`config.mk`:
```
export PLATFORM = asap7
export DESIGN_NAME = spi_frame_codec
export DESIGN_NICKNAME = d
export VERILOG_FILES = /design/src/rtl/spi_frame_pkg.sv /design/src/rtl/spi_tx_shifter.sv /design/src/rtl/spi_frame_codec.sv
export SDC_FILE = /design/constraint.sdc
export NUM_CORES = 1
export LEC_CHECK = 0
export ABC_AREA = 1
export BUFFER_PORTS_ARGS = -buffer_cell BUFx4_ASAP7_75t_R
export CAP_MARGIN = 15
export CORE_ASPECT_RATIO = 0.7
export CORE_MARGIN = 2
export CORE_UTILIZATION = 45
export CORNER = BC
export CTS_CLUSTER_DIAMETER = 8
export DETAILED_ROUTE_END_ITERATION = 7
export GPL_TIMING_DRIVEN = 0
export MAX_ROUTING_LAYER = M5
export PLACE_DENSITY_LB_ADDON = 0.08
export SLEW_MARGIN = 20
export SYNTH_ARGS = -nofsm -noshare
export SYNTH_HDL_FRONTEND = slang
export SYNTH_SLANG_ARGS = --single-unit
```
`constraint.sdc`:
```
# times in ps, capacitances in fF
create_clock -name clk -period 515 [get_ports clk]
set_clock_uncertainty 5 [all_clocks]
set_input_delay 25.75 -clock clk [delete_from_list [all_inputs] [get_ports clk]]
set_output_delay 25.75 -clock clk [all_outputs]
set_load 1 [all_outputs]
```
`src/rtl/spi_frame_pkg.sv`:
```
// Shared definitions for the SPI frame codec: FSM state encoding, frame
// error codes, byte width and small elaboration-time helpers.
package spi_frame_pkg;

  localparam int unsigned BYTE_W = 8;

  typedef enum logic [2:0] {
    ST_IDLE  = 3'd0,
    ST_CMD   = 3'd1,
    ST_ADDR  = 3'd2,
    ST_DATA  = 3'd3,
    ST_DRAIN = 3'd4
  } state_t;

  localparam logic [1:0] ERR_NONE     = 2'd0;
  localparam logic [1:0] ERR_SHORT    = 2'd1;
  localparam logic [1:0] ERR_OVERFLOW = 2'd2;
  localparam logic [1:0] ERR_UNDERRUN = 2'd3;

  // Bit index of the read flag: MSB of the command field.
  function automatic int unsigned read_bit(input int unsigned cmd_bytes);
    return cmd_bytes * BYTE_W - 1;
  endfunction

  function automatic int unsigned max3(input int unsigned a, input int unsigned b,
                                       input int unsigned c);
    int unsigned m;
    m = (a > b) ? a : b;
    return (m > c) ? m : c;
  endfunction

endpackage

```
`src/rtl/spi_tx_shifter.sv`:
```
// Read-data serialiser: loads one DATA_BYTES word and shifts it out MSB-first,
// one byte per pop. Shifting fills with zeros, so an empty shifter shows 0x00.
// Ports:
//   clk, resetn      clock, synchronous active-low reset
//   clr              drop any loaded word (frame boundaries)
//   load, load_data  load a full word; wins over a simultaneous pop
//   pop              serial side consumed tx_byte
//   tx_byte          current outgoing byte (top byte of the register)
//   empty_c          no bytes left in the current word
//   last_pop_c       this pop consumes the final byte of the word
module spi_tx_shifter
  import spi_frame_pkg::*;
#(
  parameter int unsigned DATA_BYTES = 5
) (
  input  logic                         clk,
  input  logic                         resetn,
  input  logic                         clr,
  input  logic                         load,
  input  logic [DATA_BYTES*BYTE_W-1:0] load_data,
  input  logic                         pop,
  output logic [BYTE_W-1:0]            tx_byte,
  output logic                         empty_c,
  output logic                         last_pop_c
);

  localparam int unsigned DATA_W = DATA_BYTES * BYTE_W;
  localparam int unsigned CNT_W  = $clog2(DATA_BYTES + 1);

  logic [DATA_W-1:0] data_q;
  logic [CNT_W-1:0]  cnt_q;

  // Word register and remaining-byte counter.
  always_ff @(posedge clk) begin
    if (!resetn || clr) begin
      data_q <= '0;
      cnt_q  <= '0;
    end else if (load) begin
      data_q <= load_data;
      cnt_q  <= CNT_W'(DATA_BYTES);
    end else if (pop && cnt_q != '0) begin
      data_q <= data_q << BYTE_W;
      cnt_q  <= cnt_q - CNT_W'(1);
    end
  end

  assign tx_byte    = data_q[DATA_W-1 -: BYTE_W];
  assign empty_c    = (cnt_q == '0);
  assign last_pop_c = pop & ~load & (cnt_q == CNT_W'(1));

endmodule

```
`src/rtl/spi_frame_codec.sv`:
```
// SPI frame assembler/disassembler between the byte-level SPI controller and
// the register fabric. A chip-select frame is command, address, then up to
// MAX_BURST data words with address auto-increment; reads are prefetched and
// serialised through spi_tx_shifter.
// Ports:
//   clk, resetn          clock, synchronous active-low reset
//   spi_scsn             chip select (active low, already synchronised)
//   rx_byte, rx_valid    received byte stream
//   tx_byte, tx_pop      outgoing byte and its consume strobe
//   cmd, cmd_valid       latched command (MSB set = read) and completion pulse
//   addr                 current word address, wraps at 2^(ADDR_BYTES*8)
//   wr_data, wr_valid    assembled write word and its pulse
//   rd_req               request for the word at addr
//   rd_data, rd_ack      read word return, any latency >= 1
//   frame_done, frame_err end-of-frame pulse and error code (held until next frame end)
module spi_frame_codec
  import spi_frame_pkg::*;
#(
  parameter int unsigned CMD_BYTES  = 2,
  parameter int unsigned ADDR_BYTES = 1,
  parameter int unsigned DATA_BYTES = 5,
  parameter int unsigned MAX_BURST  = 4
) (
  input  logic                         clk,
  input  logic                         resetn,
  input  logic                         spi_scsn,
  input  logic [BYTE_W-1:0]            rx_byte,
  input  logic                         rx_valid,
  output logic [BYTE_W-1:0]            tx_byte,
  input  logic                         tx_pop,
  output logic [CMD_BYTES*BYTE_W-1:0]  cmd,
  output logic                         cmd_valid,
  output logic [ADDR_BYTES*BYTE_W-1:0] addr,
  output logic [DATA_BYTES*BYTE_W-1:0] wr_data,
  output logic                         wr_valid,
  output logic                         rd_req,
  input  logic [DATA_BYTES*BYTE_W-1:0] rd_data,
  input  logic                         rd_ack,
  output logic                         frame_done,
  output logic [1:0]                   frame_err
);

  localparam int unsigned CMD_W    = CMD_BYTES * BYTE_W;
  localparam int unsigned ADDR_W   = ADDR_BYTES * BYTE_W;
  localparam int unsigned DATA_W   = DATA_BYTES * BYTE_W;
  localparam int unsigned SH_W     = max3(CMD_W, ADDR_W, DATA_W);
  localparam int unsigned CNT_W    = $clog2(max3(CMD_BYTES, ADDR_BYTES, DATA_BYTES) + 1);
  localparam int unsigned WCNT_W   = $clog2(MAX_BURST + 1);
  localparam int unsigned READ_IDX = read_bit(CMD_BYTES);

  state_t              state_q, state_d;
  logic                cs_q;
  logic [CNT_W-1:0]    bcnt_q;
  logic [WCNT_W-1:0]   wcnt_q;
  logic [SH_W-1:0]     sh_q, sh_nxt;
  logic                err_ovf_q, err_und_q, rd_pend_q;

  logic cs_fall_c, cs_rise_c, byte_in_c, is_read_c, field_last_c, short_c;
  logic start_c, end_c, cmd_done_c, addr_done_c, wr_done_c, rd_next_c, word_inc_c;
  logic load_c, und_c, tx_empty_c, last_pop_c;
  logic [1:0] err_c;

  // Only a genuine high->low transition starts a frame; a CS rise drops any
  // byte arriving in the same cycle.
  assign cs_fall_c = cs_q & ~spi_scsn;
  assign cs_rise_c = ~cs_q & spi_scsn;
  assign byte_in_c = rx_valid & ~cs_rise_c;
  assign is_read_c = cmd[READ_IDX];
  assign sh_nxt    = (sh_q << BYTE_W) | SH_W'(rx_byte);
  assign load_c    = rd_ack & rd_pend_q & (state_q == ST_DATA) & ~cs_rise_c;
  assign und_c     = tx_pop & tx_empty_c & is_read_c & (state_q == ST_DATA);

  // Last byte of the field currently being received.
  always_comb begin
    field_last_c = 1'b0;
    unique case (state_q)
      ST_CMD:  field_last_c = (bcnt_q == CNT_W'(CMD_BYTES - 1));
      ST_ADDR: field_last_c = (bcnt_q == CNT_W'(ADDR_BYTES - 1));
      ST_DATA: field_last_c = (bcnt_q == CNT_W'(DATA_BYTES - 1));
      default: field_last_c = 1'b0;
    endcase
  end

  assign short_c = (state_q == ST_CMD) || (state_q == ST_ADDR) ||
                   ((state_q == ST_DATA) && (bcnt_q != '0));

  // State register.
  always_ff @(posedge clk) begin
    if (!resetn) state_q <= ST_IDLE;
    else         state_q <= state_d;
  end

  // Next state and per-cycle strobes; a CS rise overrides all field activity.
  always_comb begin
    state_d     = state_q;
    start_c     = 1'b0;
    end_c       = 1'b0;
    cmd_done_c  = 1'b0;
    addr_done_c = 1'b0;
    wr_done_c   = 1'b0;
    rd_next_c   = 1'b0;
    word_inc_c  = 1'b0;
    err_c       = ERR_NONE;
    if (state_q != ST_IDLE && cs_rise_c) begin
      state_d = ST_IDLE;
      end_c   = 1'b1;
      if (err_und_q || und_c) err_c = ERR_UNDERRUN;
      else if (err_ovf_q)     err_c = ERR_OVERFLOW;
      else if (short_c)       err_c = ERR_SHORT;
    end else begin
      unique case (state_q)
        ST_IDLE: if (cs_fall_c) begin
          state_d = ST_CMD;
          start_c = 1'b1;
        end
        ST_CMD: if (byte_in_c && field_last_c) begin
          cmd_done_c = 1'b1;
          state_d    = ST_ADDR;
        end
        ST_ADDR: if (byte_in_c && field_last_c) begin
          addr_done_c = 1'b1;
          state_d     = ST_DATA;
        end
        ST_DATA: begin
          if (!is_read_c) begin
            if (byte_in_c && field_last_c) begin
              wr_done_c  = 1'b1;
              word_inc_c = 1'b1;
              if (wcnt_q == WCNT_W'(MAX_BURST - 1)) state_d = ST_DRAIN;
            end
          end else if (last_pop_c) begin
            word_inc_c = 1'b1;
            if (wcnt_q == WCNT_W'(MAX_BURST - 1)) state_d = ST_DRAIN;
            else                                  rd_next_c = 1'b1;
          end
        end
        ST_DRAIN: state_d = ST_DRAIN;
        default:  state_d = ST_IDLE;
      endcase
    end
  end

  // Datapath, counters, error latches and registered outputs.
  always_ff @(posedge clk) begin
    if (!resetn) begin
      cs_q       <= 1'b0;
      bcnt_q     <= '0;
      wcnt_q     <= '0;
      sh_q       <= '0;
      err_ovf_q  <= 1'b0;
      err_und_q  <= 1'b0;
      rd_pend_q  <= 1'b0;
      cmd        <= '0;
      cmd_valid  <= 1'b0;
      addr       <= '0;
      wr_data    <= '0;
      wr_valid   <= 1'b0;
      rd_req     <= 1'b0;
      frame_done <= 1'b0;
      frame_err  <= ERR_NONE;
    end else begin
      cs_q       <= spi_scsn;
      cmd_valid  <= cmd_done_c;
      wr_valid   <= wr_done_c;
      rd_req     <= (addr_done_c & is_read_c) | rd_next_c;
      frame_done <= end_c;
      if (end_c) frame_err <= err_c;

      if (start_c || end_c) bcnt_q <= '0;
      else if (byte_in_c && (state_q == ST_CMD || state_q == ST_ADDR || state_q == ST_DATA))
        bcnt_q <= field_last_c ? '0 : bcnt_q + CNT_W'(1);

      if (byte_in_c) sh_q <= sh_nxt;
      if (cmd_done_c) cmd <= sh_nxt[CMD_W-1:0];
      if (wr_done_c)  wr_data <= sh_nxt[DATA_W-1:0];

      // Write words advance the address the cycle after wr_valid; reads
      // advance together with the follow-on rd_req.
      if (addr_done_c)                addr <= sh_nxt[ADDR_W-1:0];
      else if (wr_valid || rd_next_c) addr <= addr + ADDR_W'(1);

      if (start_c || end_c)  wcnt_q <= '0;
      else if (word_inc_c)   wcnt_q <= wcnt_q + WCNT_W'(1);

      if (start_c || end_c) begin
        err_ovf_q <= 1'b0;
        err_und_q <= 1'b0;
      end else begin
        if (state_q == ST_DRAIN && byte_in_c) err_ovf_q <= 1'b1;
        if (und_c)                            err_und_q <= 1'b1;
      end

      if (start_c || end_c || load_c)                 rd_pend_q <= 1'b0;
      else if ((addr_done_c & is_read_c) | rd_next_c) rd_pend_q <= 1'b1;
    end
  end

  spi_tx_shifter #(
    .DATA_BYTES (DATA_BYTES)
  ) u_tx_shifter (
    .clk        (clk),
    .resetn     (resetn),
    .clr        (start_c | end_c),
    .load       (load_c),
    .load_data  (rd_data),
    .pop        (tx_pop),
    .tx_byte    (tx_byte),
    .empty_c    (tx_empty_c),
    .last_pop_c (last_pop_c)
  );

endmodule

```
`asap7_excerpts/config.mk`:
```
# Some lines of asap7/config.mk
# A value set with ?= is a default, which the design's own settings replace.
export DONT_USE_CELLS          = *x1p*_ASAP7* *xp*_ASAP7*
export DONT_USE_CELLS          += SDF* ICG*
export PLACE_DENSITY ?= 0.60
export MIN_ROUTING_LAYER       ?= M2
export MIN_CLK_ROUTING_LAYER   ?= M4
export MAX_ROUTING_LAYER       ?= M7
```
`asap7_excerpts/tech.lef`:
```
# Some lines of asap7/lef/asap7_tech_1x_201209.lef
LAYER M2
  TYPE ROUTING ;
  DIRECTION HORIZONTAL ;
  WIDTH 0.018 ;
  PITCH 0.045 0.036 ;
END M2
LAYER M3
  TYPE ROUTING ;
  DIRECTION VERTICAL ;
  PITCH 0.036 ;
  WIDTH 0.018 ;
END M3
LAYER M4
  TYPE ROUTING ;
  DIRECTION HORIZONTAL ;
  PITCH 0.048 ;
  WIDTH 0.024 ;
END M4
LAYER M5
  TYPE ROUTING ;
  DIRECTION VERTICAL ;
  PITCH 0.048 ;
  WIDTH 0.024 ;
END M5
LAYER M6
  TYPE ROUTING ;
  DIRECTION HORIZONTAL ;
  PITCH 0.064 ;
  WIDTH 0.032 ;
END M6
LAYER M7
  TYPE ROUTING ;
  DIRECTION VERTICAL ;
  PITCH 0.064 ;
  WIDTH 0.032 ;
  TYPE ROUTING ;
  DIRECTION VERTICAL ;
END M7
# Some lines of asap7/lef/asap7sc7p5t_28_R_1x_220121a.lef
SITE asap7sc7p5t
  CLASS CORE ;
  SIZE 0.054 BY 0.270 ;
END asap7sc7p5t
```
`asap7_excerpts/setRC.tcl`:
```
# Some lines of asap7/setRC.tcl
# Resistance in kohm and capacitance in fF, per um of wire. Final timing uses extracted values instead.
set_layer_rc -layer M2 -resistance 4.62311E-02 -capacitance 1.84542E-01
set_layer_rc -layer M3 -resistance 3.63251E-02 -capacitance 1.53955E-01
set_layer_rc -layer M4 -resistance 2.03083E-02 -capacitance 1.89434E-01
set_layer_rc -layer M5 -resistance 1.93005E-02 -capacitance 1.71593E-01
set_layer_rc -layer M6 -resistance 1.18619E-02 -capacitance 1.76146E-01
set_layer_rc -layer M7 -resistance 1.25311E-02 -capacitance 1.47030E-01
set_wire_rc -signal -resistance 3.23151E-02 -capacitance 1.73323E-01
set_wire_rc -clock -resistance 5.13971E-02 -capacitance 1.44549E-01
```
`asap7_excerpts/cells.lib`:
```
/* An excerpt, not the whole library; the values are those that the flow read. It holds, for a
   selection of cell families, the type with the most total area after synthesis (run 1). Some cells
   of the worst setup path after synthesis (run 1) are included. Some of that path's arcs have their
   delay table, with only the index points near the path's slews and loads. Of an arc's conditions,
   only those that set its delay on the path are kept. Units and nominal conditions, the same in
   each file, are given once. Other cells, attributes and tables are omitted. */
/* asap7/lib/NLDM/asap7sc7p5t_AO_RVT_FF_nldm_211120.lib.gz */
library (asap7sc7p5t_AO_RVT_FF_nldm_211120) {
  delay_model : table_lookup;
  capacitive_load_unit (1,ff);
  leakage_power_unit : "1pW";
  time_unit : "1ps";
  voltage_unit : "1V";
  input_threshold_pct_fall : 50;
  input_threshold_pct_rise : 50;
  nom_temperature : 0;
  nom_voltage : 0.77;
  output_threshold_pct_fall : 50;
  output_threshold_pct_rise : 50;
  slew_lower_threshold_pct_fall : 10;
  slew_lower_threshold_pct_rise : 10;
  slew_upper_threshold_pct_fall : 90;
  slew_upper_threshold_pct_rise : 90;
  operating_conditions (PVT_0P77V_0C) {
    process : 1;
    temperature : 0;
    voltage : 0.77;
  }
  lu_table_template (delay_template_7x7_x1) {
    variable_1 : input_net_transition;
    variable_2 : total_output_net_capacitance;
  }
  cell (AO21x1_ASAP7_75t_R) {
    area : 0.08748;
    pin (Y) {
      direction : output;
      function : "(A1 * A2) + (B)";
      timing () {
        related_pin : "B";
        timing_sense : positive_unate;
        timing_type : combinational;
        when : "(!A1 * A2)";
        cell_fall (delay_template_7x7_x1) {
          index_1 ("5, 10, 20");
          index_2 ("0.72, 1.44, 2.88");
          values ( \
            "14.9859, 17.1689, 20.9613", \
            "16.1007, 18.2854, 22.0666", \
            "18.1893, 20.3957, 24.1997" \
          );
        }
      }
    }
    pin (A1) {
      direction : input;
      capacitance : 0.620008;
      rise_capacitance : 0.620008;
      fall_capacitance : 0.611597;
    }
    pin (A2) {
      direction : input;
      capacitance : 0.634173;
      rise_capacitance : 0.634173;
      fall_capacitance : 0.634001;
    }
    pin (B) {
      direction : input;
      capacitance : 0.634463;
      rise_capacitance : 0.626818;
      fall_capacitance : 0.634463;
    }
  }
  cell (AOI211x1_ASAP7_75t_R) {
    area : 0.17496;
    leakage_power () {
      value : 49.4074;
    }
    pin (Y) {
      direction : output;
      function : "(!A1 * !B * !C) + (!A2 * !B * !C)";
    }
    pin (A1) {
      direction : input;
      capacitance : 0.91577;
      rise_capacitance : 0.9071;
      fall_capacitance : 0.91577;
    }
    pin (A2) {
      direction : input;
      capacitance : 0.997;
      rise_capacitance : 0.981187;
      fall_capacitance : 0.997;
    }
    pin (B) {
      direction : input;
      capacitance : 0.975073;
      rise_capacitance : 0.958762;
      fall_capacitance : 0.975073;
    }
    pin (C) {
      direction : input;
      capacitance : 1.05968;
      rise_capacitance : 1.05968;
      fall_capacitance : 1.05803;
    }
  }
}
/* asap7/lib/NLDM/asap7sc7p5t_INVBUF_RVT_FF_nldm_220122.lib.gz */
library (asap7sc7p5t_INVBUF_RVT_FF_nldm_211120) {
  lu_table_template (delay_template_7x7_x1) {
    variable_1 : input_net_transition;
    variable_2 : total_output_net_capacitance;
  }
  cell (BUFx2_ASAP7_75t_R) {
    area : 0.0729;
    pin (Y) {
      direction : output;
      function : "A";
      timing () {
        related_pin : "A";
        timing_sense : positive_unate;
        timing_type : combinational;
        cell_rise (delay_template_7x7_x1) {
          index_1 ("5, 10, 20");
          index_2 ("5.76, 11.52");
          values ( \
            "19.2469, 27.0069", \
            "20.7855, 28.5441", \
            "23.4934, 31.2509" \
          );
        }
      }
    }
    pin (A) {
      direction : input;
      capacitance : 0.577042;
      rise_capacitance : 0.577042;
      fall_capacitance : 0.576706;
    }
  }
  cell (INVx1_ASAP7_75t_R) {
    area : 0.04374;
    leakage_power () {
      value : 32.6162;
    }
    pin (Y) {
      direction : output;
      function : "!A";
      timing () {
        related_pin : "A";
        timing_sense : negative_unate;
        timing_type : combinational;
        cell_fall (delay_template_7x7_x1) {
          index_1 ("5, 10, 20");
          index_2 ("1.44, 2.88");
          values ( \
            "6.37879, 9.72935", \
            "7.93671, 11.3697", \
            "10.1602, 14.3589" \
          );
        }
      }
    }
    pin (A) {
      direction : input;
      capacitance : 0.683716;
      rise_capacitance : 0.683678;
      fall_capacitance : 0.683716;
    }
  }
}
/* asap7/lib/NLDM/asap7sc7p5t_OA_RVT_FF_nldm_211120.lib.gz */
library (asap7sc7p5t_OA_RVT_FF_nldm_211120) {
  lu_table_template (delay_template_7x7_x1) {
    variable_1 : input_net_transition;
    variable_2 : total_output_net_capacitance;
  }
  cell (OA21x2_ASAP7_75t_R) {
    area : 0.10206;
    leakage_power () {
      value : 118.393;
    }
    pin (Y) {
      direction : output;
      function : "(A1 * B) + (A2 * B)";
      timing () {
        related_pin : "B";
        timing_sense : positive_unate;
        timing_type : combinational;
        when : "(A1 * !A2)";
        cell_rise (delay_template_7x7_x1) {
          index_1 ("5, 10, 20, 40");
          index_2 ("1.44, 2.88, 5.76");
          values ( \
            "16.2206, 18.7715, 23.1502", \
            "17.1387, 19.688, 24.067", \
            "18.9316, 21.4773, 25.8598", \
            "21.713, 24.3251, 28.7729" \
          );
        }
      }
    }
    pin (A1) {
      direction : input;
      capacitance : 0.618357;
      rise_capacitance : 0.61012;
      fall_capacitance : 0.618357;
    }
    pin (A2) {
      direction : input;
      capacitance : 0.64849;
      rise_capacitance : 0.64849;
      fall_capacitance : 0.648421;
    }
    pin (B) {
      direction : input;
      capacitance : 0.636321;
      rise_capacitance : 0.636321;
      fall_capacitance : 0.629252;
    }
  }
}
/* asap7/lib/NLDM/asap7sc7p5t_SIMPLE_RVT_FF_nldm_211120.lib.gz */
library (asap7sc7p5t_SIMPLE_RVT_FF_nldm_250407) {
  cell (NOR2x1_ASAP7_75t_R) {
    area : 0.08748;
    cell_leakage_power : 45.8729;
    leakage_power () {
      value : 45.8729;
    }
    pin (Y) {
      direction : output;
      function : "(!A * !B)";
    }
    pin (A) {
      direction : input;
      capacitance : 1.08944;
      rise_capacitance : 1.05275;
      fall_capacitance : 1.08944;
    }
    pin (B) {
      direction : input;
      capacitance : 1.10419;
      rise_capacitance : 1.10419;
      fall_capacitance : 1.10223;
    }
  }
}
/* asap7/lib/NLDM/asap7sc7p5t_SEQ_RVT_FF_nldm_220123.lib */
library (asap7sc7p5t_SEQ_RVT_FF_nldm_220123) {
  lu_table_template (delay_template_7x7) {
    variable_1 : input_net_transition;
    variable_2 : total_output_net_capacitance;
  }
  cell (DFFHQNx1_ASAP7_75t_R) {
    area : 0.2916;
    leakage_power () {
      value : 150.698;
    }
    pin (QN) {
      direction : output;
      function : "IQN";
      timing () {
        related_pin : "CLK";
        timing_sense : non_unate;
        timing_type : rising_edge;
        cell_rise (delay_template_7x7) {
          index_1 ("5, 10, 20");
          index_2 ("5.76, 11.52");
          values ( \
            "51.6495, 67.6078", \
            "53.2093, 69.1807", \
            "55.7888, 71.7458" \
          );
        }
      }
    }
    pin (CLK) {
      direction : input;
      capacitance : 0.52201;
      rise_capacitance : 0.517449;
      fall_capacitance : 0.52201;
    }
    pin (D) {
      direction : input;
      capacitance : 0.62135;
      rise_capacitance : 0.62135;
      fall_capacitance : 0.619256;
    }
    ff (IQN,IQNN) {
      clocked_on : "CLK";
      next_state : "!D";
    }
  }
}
```
# Cells and area after synthesis (run 1), for the excerpt's cell types
# synth_cells_by_type
cell,n,area_um2
DFFHQNx1,158,46.073
OA21x2,117,11.941
AOI211x1,35,6.124
INVx1,137,5.992
NOR2x1,58,5.074
AO21x1,39,3.412
BUFx2,45,3.280
types not in the excerpt (23),224,24.990
all cells,813,106.886

# Cell delays on the worst setup path before layout (run 1)
# No wires, ideal clock.
# synth_launch
kind,reg-to-reg
launch_clock_arrival_ps,0.0
# synth_arcs
cell,pins,edge_in_out,input_slew_ps,fanout,output_load_fF,arc_delay_ps
DFFHQNx1,CLK to QN,rise to rise,0.0,6,6.18,51.3
AND2x2,B to Y,rise to rise,44.3,2,2.32,24.3
NAND2x1,B to Y,rise to fall,11.9,2,1.76,9.1
NAND2x1,B to Y,fall to rise,12.0,3,3.31,15.7
AND2x4,A to Y,rise to rise,25.6,5,4.33,18.8
INVx1,A to Y,rise to fall,10.7,2,2.03,9.5
AO21x1,B to Y,fall to fall,12.4,1,0.69,16.5
BUFx3,A to Y,fall to fall,7.1,8,10.50,21.1
INVx3,A to Y,fall to rise,20.3,6,3.58,10.4
BUFx2,A to Y,rise to rise,12.6,10,6.24,22.1
OA21x2,B to Y,rise to rise,21.4,1,0.64,17.7
OA21x2,B to Y,rise to rise,6.8,1,0.62,15.1
# synth_path_end
t_arrival_ps,231.7
required_ps,495.0
setup_slack_ps,263.3

==> metrics.md, run 1 <==
| Metric | Value |
|---|---|
| CP max-delay cell | DFFHQNx1 |
| Final Non-Filler Cells | 1165 |
| Die width | 22.4 um |
| Startpoint types | flop |
| Post-CTS setup buffers | 0 |
| Pleak | 90.8 nW |
| Final setup vio count | 0 |
| Fmax | 3.62 GHz |
| # port buffers | 130 |
| H-tree depth | 4 |
| Post-Place Setup Slack | 241 ps |
| Fin crit share | 53.7% |
| FF+latch count, synth | 158 |
| DRT iter0 DRCs | 126 |
| Crit-path max cell delay | 49 ps |
| M2 layer usage reported by global route | 20.3% |
| Power Dens Cells | 8480 mW/mm^2 |
| Syn Nets | 867 |
| Grt M4 use | 2.91% |
| IO Pins | 132 |
| Antenna viol nets, final | 0 |
| Dpl hpwl | 1850 um |
| Worst Path Max Fanout | 10 |
| Setup crit end kind | flop |
| Synth Instances | 813 |
| Final hold vios | 0 |
| Post-synth cell types | 30 |
| Post-route DRC | 0 |
| GR peak layer | M2 |
| Hold Crit Class | primary input to flop |
| Slew @ Worst Pin | 70.7 ps |
| Slew Viols, Final | 0 |
| Die height | 16.9 um |
| Seq/Total Area, Yosys | 43.1% |
| Initial core utilization | 45.9% |
| Final setup margin | 239 ps |
| Worst-path clk slew | 13 ps |
| Largest net degree at the start of global routing | 17 |
| Total clock sinks | 158 |
| Placed cell count | 1037 |
| Vias in the first global route | 7292 |
| Worst path cell trace | INVx2 -> NOR3x1 -> NAND2x1 -> AOI21x1 -> OAI21x1 -> NOR2x2 -> NAND2x2 -> BUFx12f -> NOR2x1 -> AOI211x1 |
| CP Data Arrival Time | 319 ps |
| YS warnings | 1 |
| Proportion of layout cells with a drive suffix above 1 | 47.0% |
| Grt M3 use | 13.1% |
| Peak VDD IR | 2780 uV |
| Vias per inst | 6.66 |
| Vias | 7755 |
| Synth-to-Final Area Change | 27.0% |
| CTS resizes | 0 |
| Final wirelength | 2470 um |
| CTS tree | done |
| Worst setup path class | flop to flop |
| Synth Cell Area | 107 um^2 |
| Rel. slew slack | 77.9% |
| Rows | 47 |
| DIE AREA | 379 um^2 |
| TritonCTS Buffers | 17 |
| Post-layout util | 58.3% |
| Syn_area_per_cell | 0.131 um^2 |
| Req. time, crit path | 558 ps |
| Final min period | 276 ps |
| Min Hold Slack | 3.44 ps |
| Ant. Diodes | 0 |
| Max capacitance violation total | 0 |
| NumNets Final | 1112 |
| Overall global routing resource usage | 10.4% |
| WL/cell | 2.12 um |
| First-pass GRT wire length | 3850 um |
| Setup TNS | 0 ps |
| Clk Latency, worst-skew pair | 64 ps |
| Core box area | 233 um^2 |
| Clock root cell | BUFx4 |
| Final Wtd Congestion | 0.598 |
| RSZ-0062 raised after global routing | false |
| Run status | complete, no violations |
| Total grt overflow | 0 |
| Initial DRT Pass Iterations | 4 |
| Maximum clock path buffer count | 2 |
## cell type report
class,count,area [um^2]
multi-input combinational,457,49.4
tap,94,2.74
fill,1211,97.2
sequential,158,46.1
buffer,55,4.97
clock buffer,27,5.51
timing repair buffer,226,20.3
inverter,143,6.40
clock inverter,5,0.394
## metal layers
layer | wire, um | up-vias
M7 | 0 | -
M6 | 0 | 0
M5 | 127 | 0
M4 | 199 | 117
M3 | 985 | 373
M2 | 1150 | 4123
M1 | - | 3142
## per-stage QoR
step                      instance area [um^2]  power, mW
after detailed placement                   123      0.662
after CTS                                  136       1.16
after global placement                     123      0.662
after global routing                       136       1.18
after floorplan                            107      0.624
final                                      136       1.15
## path summary, 6_finish.rpt
check	from	to	slack, ps	depth (start not counted)
worst max-delay path	state_q[2]$_SDFFE_PP0P_	wr_data[16]$_SDFFE_PN0P_	239	10
worst min-delay path	rx_byte[5]	cmd[5]$_SDFFE_PN0P_	3	4
worst max register to register	state_q[2]$_SDFFE_PP0P_	wr_data[16]$_SDFFE_PN0P_	239	10
worst min register to register	sh_q[24]$_SDFFE_PN0P_	sh_q[24]$_SDFFE_PN0P_	31	1
## layout by cell type (no fill, tap or decap), drive strengths merged, types with 8 or more instances in the layout
cell type and instances:
AOI211 35, NOR2 62, OAI21 40, AND3 21
XOR2 8, AO21 39, AOI21 33, NAND2 36
BUF 308, INV 148, OA211 22, AO32 8
DFFHQN 158, OA21 117, AND2 26
## flip-flops by register name (all words and copies together), names as in the netlist, 8 cells and up
| signal | cells |
|---|---|
| u_tx_shifter.data_q | 40 |
| addr | 8 |
| wr_data | 40 |
| cmd | 16 |
| sh_q | 32 |
## critical path: cells and delay by family (launching register included)
family                 cells  cell delay (ps)
flip-flops                 1               49
AND/OR/NAND/NOR            5              108
buffers and inverters      2               41
AO/OA/AOI/OAI              3               47
## power by group
group | leakage (nW) | internal (mW) | switching (mW)
Clock | 5.53 | 0.304 | 0.185
Combinational | 59.3 | 0.0829 | 0.0886
Sequential | 26.0 | 0.484 | 0.00810
## cell families (layout without fill, tap and decap cells)
| logic type | Yosys count | after routing | synth area share, % |
|---|---|---|---|
| flops | 158 | 158 | 43.1 |
| compound gates | 296 | 296 | 31.6 |
| xor+xnor | 8 | 8 | 1.20 |
| buf+inv | 198 | 456 | 10.6 |
| simple gates | 153 | 153 | 13.5 |
## synth_stat cells (all sizes together)
master	number	area (um^2)
OA21	117	11.9
OR2	2	0.175
AO21	39	3.41
NOR3	3	0.481
DFFHQN	158	46.1
NAND3	1	0.160
OA211	22	2.57
NAND2	36	3.38
NOR2	62	5.66
AO32	8	0.933
XOR2	8	1.28
AND4	2	0.204
BUF	55	4.97
AND3	21	1.95
INV	143	6.40
AOI211	35	6.12
OAI21	40	4.67
AOI21	33	3.85
AO22	2	0.262
AND2	26	2.39
## repair_timing
item / in CTS / in global routing
hold endpoints to repair: 78 / 0
hold buffers: 96 / 0
setup endpoints to repair: 0 / 0
(Power assumes the default switching activity.)
==> inputs of run 2 (changes only) <==
==> constraint.sdc (replaced) <==
# times in ps, capacitances in fF
create_clock -name clk -period 237 [get_ports clk]
set_clock_uncertainty 5 [all_clocks]
set_input_delay 11.85 -clock clk [delete_from_list [all_inputs] [get_ports clk]]
set_output_delay 11.85 -clock clk [all_outputs]
set_load 1 [all_outputs]
==> run 2 against run 1 <==
Net effect:
- the run now ends with setup timing unresolved
- utilization grew 5.2 points
- largest cell class unchanged
- worst setup slack lost 240 ps
- final area increased by 8.9%
- total power up 130%
- combinational power rose to 2.7 times the previous value
==> metrics.md, run 2 (same netlist as run 1, synthesis figures left out) <==
| Metric | Value |
|---|---|
| Design area | 148 um^2 (+8.9%) |
| Setup crit end kind | flop |
| Vias per inst | 6.44 (-3.3%) |
| Total grt overflow | 0 (unchanged) |
| Worst setup path class | flop to flop |
| Power Dens Cells | 18100 mW/mm^2 (+110%) |
| Overall global routing resource usage | 10.7% (+0.30 points) |
| Run status | complete, but fails checks |
| # port buffers | 130 (unchanged) |
| Final min period | 237 ps (-38.9 ps) |
| Ant. Diodes | 0 (unchanged) |
| WL/cell | 2.08 um (-1.9%) |
| Antenna viol nets, final | 0 (unchanged) |
| Worst-path clk slew | 15 ps (+2 ps) |
| Rows | 47 (unchanged) |
| Total chip power | 2.67 mW (+130%) |
| Hold Crit Class | primary input to flop |
| Die width | 22.4 um (unchanged) |
| Fmax | 4.21 GHz (+16%) |
| Req. time, crit path | 281 ps (-277 ps) |
| DIE AREA | 379 um^2 (unchanged) |
| Largest registers | u_tx_shifter.data_q (40), wr_data (40), sh_q (32) |
| Clock root cell | BUFx4 |
| Maximum clock path buffer count | 2 (unchanged) |
| Core box area | 233 um^2 (unchanged) |
| DRT iter0 DRCs | 177 (+40%) |
| Final wirelength | 2630 um (+6.7%) |
| Peak VDD IR | 7810 uV (+180%) |
| IO Pins | 132 (unchanged) |
| FILL cells | 1184 (-2.2%) |
| NumNets Final | 1215 (+9.3%) |
| TritonCTS Buffers | 17 (unchanged) |
| Pleak | 105 nW (+15%) |
| Max capacitance violation total | 0 (unchanged) |
| Total clock sinks | 158 (unchanged) |
| Final setup vio count | 1 (+1) |
| Startpoint types | flop |
| Slew @ Worst Pin | 61.2 ps (-9.51 ps) |
| DP Area | 123 um^2 (+0.43%) |
| Most frequent cells in the layout | BUFx2 (194), DFFHQNx1 (156), INVx1 (135) |
| Final Wtd Congestion | 0.617 (+3.2%) |
| Proportion of layout cells with a drive suffix above 1 | 54.1% (+7.2 points) |
| Initial core utilization | 45.9% (unchanged) |
| Commonest non-fill, non-tap cell in the layout | BUFx2 |
| H-tree depth | 4 (unchanged) |
| Die height | 16.9 um (unchanged) |
| Vias in the first global route | 7463 (+2.3%) |
| Initial DRT Pass Iterations | 3 (-1) |
| Failing checks | setup timing |
| Largest net degree at the start of global routing | 17 (unchanged) |
| Post-route DRC | 0 (unchanged) |
| Fin crit share | 100% (+47 points) |
| Synth-to-Final Area Change | 38.3% |
| Final hold vios | 0 (unchanged) |
| Dpl hpwl | 1820 um (-1.6%) |
| Vias | 8157 (+5.2%) |
| Post-layout util | 63.5% (+5.2 points) |
| First-pass GRT wire length | 3960 um (+2.8%) |
| CP Data Arrival Time | 281 ps (-38 ps) |
| Final setup margin | -0.438 ps (-239 ps) |
| Rel. slew slack | 80.9% (+3.0 points) |
| Worst Path Max Fanout | 5 (-5) |
| CTS tree | done |
| Slew Viols, Final | 0 (unchanged) |
| Clk Latency, worst-skew pair | 64 ps (about the same) |
| RSZ-0062 raised after global routing | true |
[run 2: cell types whose count changed in the layout (fill, tap and decap cells not counted), sizes merged]
cell / delta
BUF: +104
INV: -2
[run 2: routing by layer]
layer | up-vias | track usage, % | wire, um
M2 | 4283 | 19.8 | 1170
M4 | 119 | 2.95 | 221
M1 | 3347 | - | -
M7 | - | - | 0
M5 | 0 | 2.76 | 124
M6 | 0 | - | 0
M3 | 408 | 14.6 | 1120
[run 2: final cells by class]
type	instances	area (um^2)	area share (%)
Multi-Input combinational cell	457	51.1	34.6
Sequential cell	158	46.1	31.2
Timing Repair Buffer	331	29.8	20.1
Inverter	143	6.50	4.40
Clock buffer	28	6.12	4.14
Buffer	53	5.28	3.57
Tap cell	94	2.74	1.85
Clock inverter	3	0.262	0.177
[run 2: worst max-delay path, stage by stage, from the launching register on]
cell	delay [ps]
DFFHQNx1	39
BUFx6f	17
INVx5	6
AND3x4	21
AND2x4	15
OAI21x1	12
BUFx6f	17
NOR2x2	10
NAND2x2	16
BUFx6f	20
BUFx12f	17
NOR2x1	8
AOI211x1	11
[run 2: repair_timing]
item / 4_1_cts / 5_1_grt
hold endpoints to repair: 88 / 0
resized for setup: 11 / 39
setup endpoints to repair: 107 / 79
setup buffers: 16 / 28
pin swaps: 6 / 9
hold buffers: 153 / 0
gates cloned: 0 / 4
[run 2: final timing paths]
check / start / to / slack [ps] / cells after the start
max: state_q[1]$_SDFFE_PP0P_ / wr_data[11]$_SDFFE_PN0P_ / -0.4 / 12
min: rx_valid / err_ovf_q$_SDFFE_PP0P_ / 2 / 5
max reg2reg: state_q[1]$_SDFFE_PP0P_ / wr_data[11]$_SDFFE_PN0P_ / -0.4 / 12
min reg2reg: sh_q[28]$_SDFFE_PN0P_ / sh_q[28]$_SDFFE_PN0P_ / 31 / 1
[run 2: through the flow]
step / worst slack (ps) / TNS [ps] / cells / hold slack [ps]
5_1_grt: -6.46 / -125 / 1267 / 0.819
3_5_place_dp: -38.5 / -2500 / 1037 / 29.3
2_1_floorplan: -7.72 / -320 / 813 / 9.81
3_3_place_gp: -37.6 / -2554 / 1037 / 29.3
4_1_cts: 0.546 / 0 / 1237 / 0.595
6_report: -0.438 / -0.438 / 1267 / 1.59
[run 2: where the power goes]
part | switching (mW) | internal, mW
Sequential | 0.0151 | 1.05
Clock | 0.406 | 0.732
Combinational | 0.224 | 0.245
Total | 0.646 | 2.03
==> inputs of run 3 (changes only) <==
--- a/config.mk
+++ b/config.mk
@@ -20,4 +20,6 @@
 export SLEW_MARGIN = 20
 export SYNTH_ARGS = -nofsm -noshare
 export SYNTH_HDL_FRONTEND = slang
+export SYNTH_HIERARCHICAL = 1
+export SYNTH_MINIMUM_KEEP_SIZE = 0
 export SYNTH_SLANG_ARGS = --single-unit
==> run 3 against run 2 <==
Net effect:
- the run still ends with setup timing unresolved
- cell count up 6.9%
- via count up 6.3%
- sequential power about the same
- total power down 0.15%
- combinational power down 13%
- first-iteration DRC count down 32%
- synthesized cell count up 9.8%
- non-clock buffer count up 7
- area after synthesis up 8.2%
- largest power group unchanged
==> metrics.md, run 3 <==
| Metric | Value |
|---|---|
| Run status | complete, but fails checks |
| Failing checks | setup timing |
| Setup crit end kind | flop |
| Vias in the first global route | 7991 (+7.1%) |
| IO Pins | 132 (unchanged) |
| Syn Nets | 947 (+9.2%) |
| NumNets Final | 1298 (+6.8%) |
| Clk network pwr share | 44.1% (+1.5 points) |
| CTS tree | done |
| Hold Crit Class | primary input to flop |
| Total grt overflow | 0 (unchanged) |
| Startpoint types | flop |
| Grt M3 use | 14.3% (-0.32 points) |
| Seq/Total Area, Yosys | 39.8% (-3.3 points) |
| DIE AREA | 403 um^2 (+6.5%) |
| Pleak | 107 nW (+2.0%) |
| Worst Path Max Fanout | 6 (+1) |
| Area share of the largest cell type after synthesis | 39.8% (-3.3 points) |
| Die height | 17.4 um (+3.1%) |
| Vias | 8668 (+6.3%) |
| Power Dens Cells | 17300 mW/mm^2 (-4.6%) |
| Proportion of layout cells with a drive suffix above 1 | 42.7% (-11 points) |
| Pint | 2.00 mW (-1.5%) |
| Final min period | 249 ps (+11.8 ps) |
| Clk Latency, worst-skew pair | 63 ps (about the same) |
| Initial core utilization | 45.9% (about the same) |
| Comb power frac | 15.4% (-2.1 points) |
| Peak VDD IR | 6370 uV (-18%) |
| Synth-to-Final Area Change | 33.8% |
| Slew Viols, Final | 0 (unchanged) |
| Commonest non-fill, non-tap cell in the layout | BUFx2 |
| Post-route DRC | 0 (unchanged) |
| Most frequent cells in the layout | BUFx2 (203), AOI21x1 (162), DFFHQNx1 (157) |
| Req. time, crit path | 283 ps (+2 ps) |
| FF+latch count, synth | 158 (unchanged) |
| Rows | 49 (+4.3%) |
| YS warnings | 33 (+32) |
| Ant. Diodes | 0 (unchanged) |
| Total chip power | 2.67 mW (-0.15%) |
| Rel. slew slack | 83.2% (+2.3 points) |
| Syn_area_per_cell | 0.130 um^2 (-1.5%) |
| Synth Instances | 893 (+9.8%) |
| Final hold vios | 0 (unchanged) |
| Core box area | 252 um^2 (+8.2%) |
| GR peak layer | M2 |
| DRT iter0 DRCs | 120 (-32%) |
| Initial DRT Pass Iterations | 3 (unchanged) |
| Max capacitance violation total | 0 (unchanged) |
| Vias per inst | 6.40 (-0.64%) |
| Post-synth ARST share | 0% (unchanged) |
| Total clock sinks | 158 (unchanged) |
| Worst setup path class | flop to flop |
| Post-synth cell types | 32 (+6.7%) |
| Antenna viol nets, final | 0 (unchanged) |
| Top cells by area, synth | DFFHQNx1 (40%), AOI21x1 (16%), OAI21x1 (6.7%) |
| Synth Flop Type | DFFHQNx1 |
| Yosys top cell by area | DFFHQNx1 |
| RSZ-0062 raised after global routing | true |
| Slew @ Worst Pin | 53.7 ps (-7.49 ps) |
| TritonCTS Buffers | 17 (unchanged) |
| # port buffers | 131 (+0.77%) |
| Fin crit share | 105% (+5.0 points) |
| Overall global routing resource usage | 10.8% (+0.10 points) |
| Largest net degree at the start of global routing | 17 (unchanged) |
| Final Wtd Congestion | 0.607 (-1.6%) |
| Fmax | 4.01 GHz (-4.7%) |
| Min Hold Slack | 4.17 ps (+2.58 ps) |
| Switching Share | 25.1% (+1.0 points) |
| Final setup margin | -12.2 ps (-11.8 ps) |
| M2 layer usage reported by global route | 21.1% (+1.3 points) |
| Worst-path clk slew | 12 ps (-3 ps) |
| NetSw | 672 uW (+4.0%) |
| Clock root cell | BUFx4 |
| Largest registers | u_tx_shifter/data_q (40), wr_data (40), sh_q (32) |
| Top cells by count, synth | AOI21x1 (162), DFFHQNx1 (158), INVx1 (149) |
| Maximum clock path buffer count | 2 (unchanged) |
| Register share of total power | 40.6% (+0.7 points) |
| Synth Cell Area | 116 um^2 (+8.2%) |
| Die width | 23.2 um (+3.3%) |
| Top-count cell post-synth | AOI21x1 |
| H-tree depth | 4 (unchanged) |
| WL/cell | 1.99 um (-4.1%) |
| CP Data Arrival Time | 295 ps (+14 ps) |
| Grt M4 use | 2.24% (-0.71 points) |
| Final setup vio count | 53 (+52) |
| First-pass GRT wire length | 4260 um (+7.6%) |
| Dpl hpwl | 1940 um (+6.4%) |
| Final wirelength | 2700 um (+2.6%) |
-- run 3: cell types whose count changed after synthesis, moves of 11 or more --
| cell | previous run | this run |
|---|---|---|
| OAI21x1 | 40 | 66 |
| AOI211x1 | 35 | 2 |
| BUFx3 | 2 | 13 |
| AOI21x1 | 33 | 162 |
| AO21x1 | 39 | 51 |
| AND2x2 | 24 | 41 |
| OA21x2 | 117 | 26 |
| NAND3x1 | 1 | 38 |
| OA211x2 | 22 | 0 |
| INVx1 | 137 | 149 |
-- run 3: area by class of cell --
| type | count | area, um^2 |
|---|---|---|
| Fill cell | 1351 | 97.5 |
| Multi-Input combinational cell | 520 | 57.6 |
| Sequential cell | 158 | 46.1 |
| Timing Repair Buffer | 334 | 28.9 |
| Inverter | 156 | 7.14 |
| Clock buffer | 27 | 6.12 |
| Buffer | 57 | 5.29 |
| Tap cell | 98 | 2.86 |
| Clock inverter | 5 | 0.729 |
-- run 3: repair_timing --
action                                  in CTS  in global routing
setup buffers                               24                  6
resized for setup                           14                  5
endpoints found under the hold margin       90                  0
cloned                                       1                  0
hold buffers                               173                  0
endpoints found under the setup margin      84                113
pin swaps                                   16                 16
-- run 3: power groups by stage --
stage / clock network (mW) / registers [mW] / logic, mW
6_report: 1.18 / 1.08 / 0.410
5_1_grt: 1.22 / 1.08 / 0.427
4_1_cts: 1.19 / 1.08 / 0.415
3_5_place_dp: 0 / 1.12 / 0.344
3_3_place_gp: 0 / 1.12 / 0.344
2_1_floorplan: 0 / 1.11 / 0.267
-- run 3: metrics by stage --
stage | instance area, um^2 | utilization (%) | instances | setup slack, ps | setup TNS [ps]
3_3_place_gp | 133 | 52.6 | 1122 | -91.2 | -1648
2_1_floorplan | 116 | - | 893 | -63.1 | -723
6_report | 155 | 61.4 | 1355 | -12.2 | -227
5_1_grt | 155 | 61.4 | 1355 | -19.9 | -867
4_1_cts | 155 | 61.3 | 1352 | -30.6 | -499
3_5_place_dp | 133 | 52.6 | 1122 | -89.5 | -1593
-- run 3: worst paths after layout --
kind | start | to | slack [ps] | cells after the start
min | resetn | state_q[1]$_SDFFE_PP0P_ | 4 | 6
max | state_q[2]$_SDFFE_PP0P_ | addr[5]$_SDFFE_PN0P_ | -12 | 13
min reg2reg | sh_q[24]$_SDFFE_PN0P_ | wr_data[32]$_SDFFE_PN0P_ | 31 | 1
max reg2reg | state_q[2]$_SDFFE_PP0P_ | addr[5]$_SDFFE_PN0P_ | -12 | 13
-- run 3: logic make-up after synthesis --
family                 count (synthesis)  synth area share [%]
flip-flops                           158                  39.8
XOR/XNOR                               8                  1.11
AND/OR/NAND/NOR                      202                  18.5
AO/OA/AOI/OAI                        309                  29.7
buffers and inverters                216                  10.9
-- run 3: critical path, stage by stage, from the launching register on --
cell      delay [ps]
DFFHQNx2          48
INVx4             10
NOR3x2            10
AND2x4            18
AND3x4            20
INVx6              7
AND4x1            23
AND2x4            18
NAND3x2            9
NAND2x2           19
NOR2x2            15
INVx3             11
OAI21x1           10
AOI21x1            8
-- run 3: per-layer routing --
| metal | share of wire, % | up-vias | wire (um) |
|---|---|---|---|
| M6 | 0 | 0 | 0 |
| M2 | 46 | 4608 | 1250 |
| M5 | 5.3 | 0 | 143 |
| M7 | 0 | - | 0 |
| M3 | 42 | 388 | 1130 |
| M4 | 6.4 | 127 | 172 |
| M1 | - | 3545 | - |
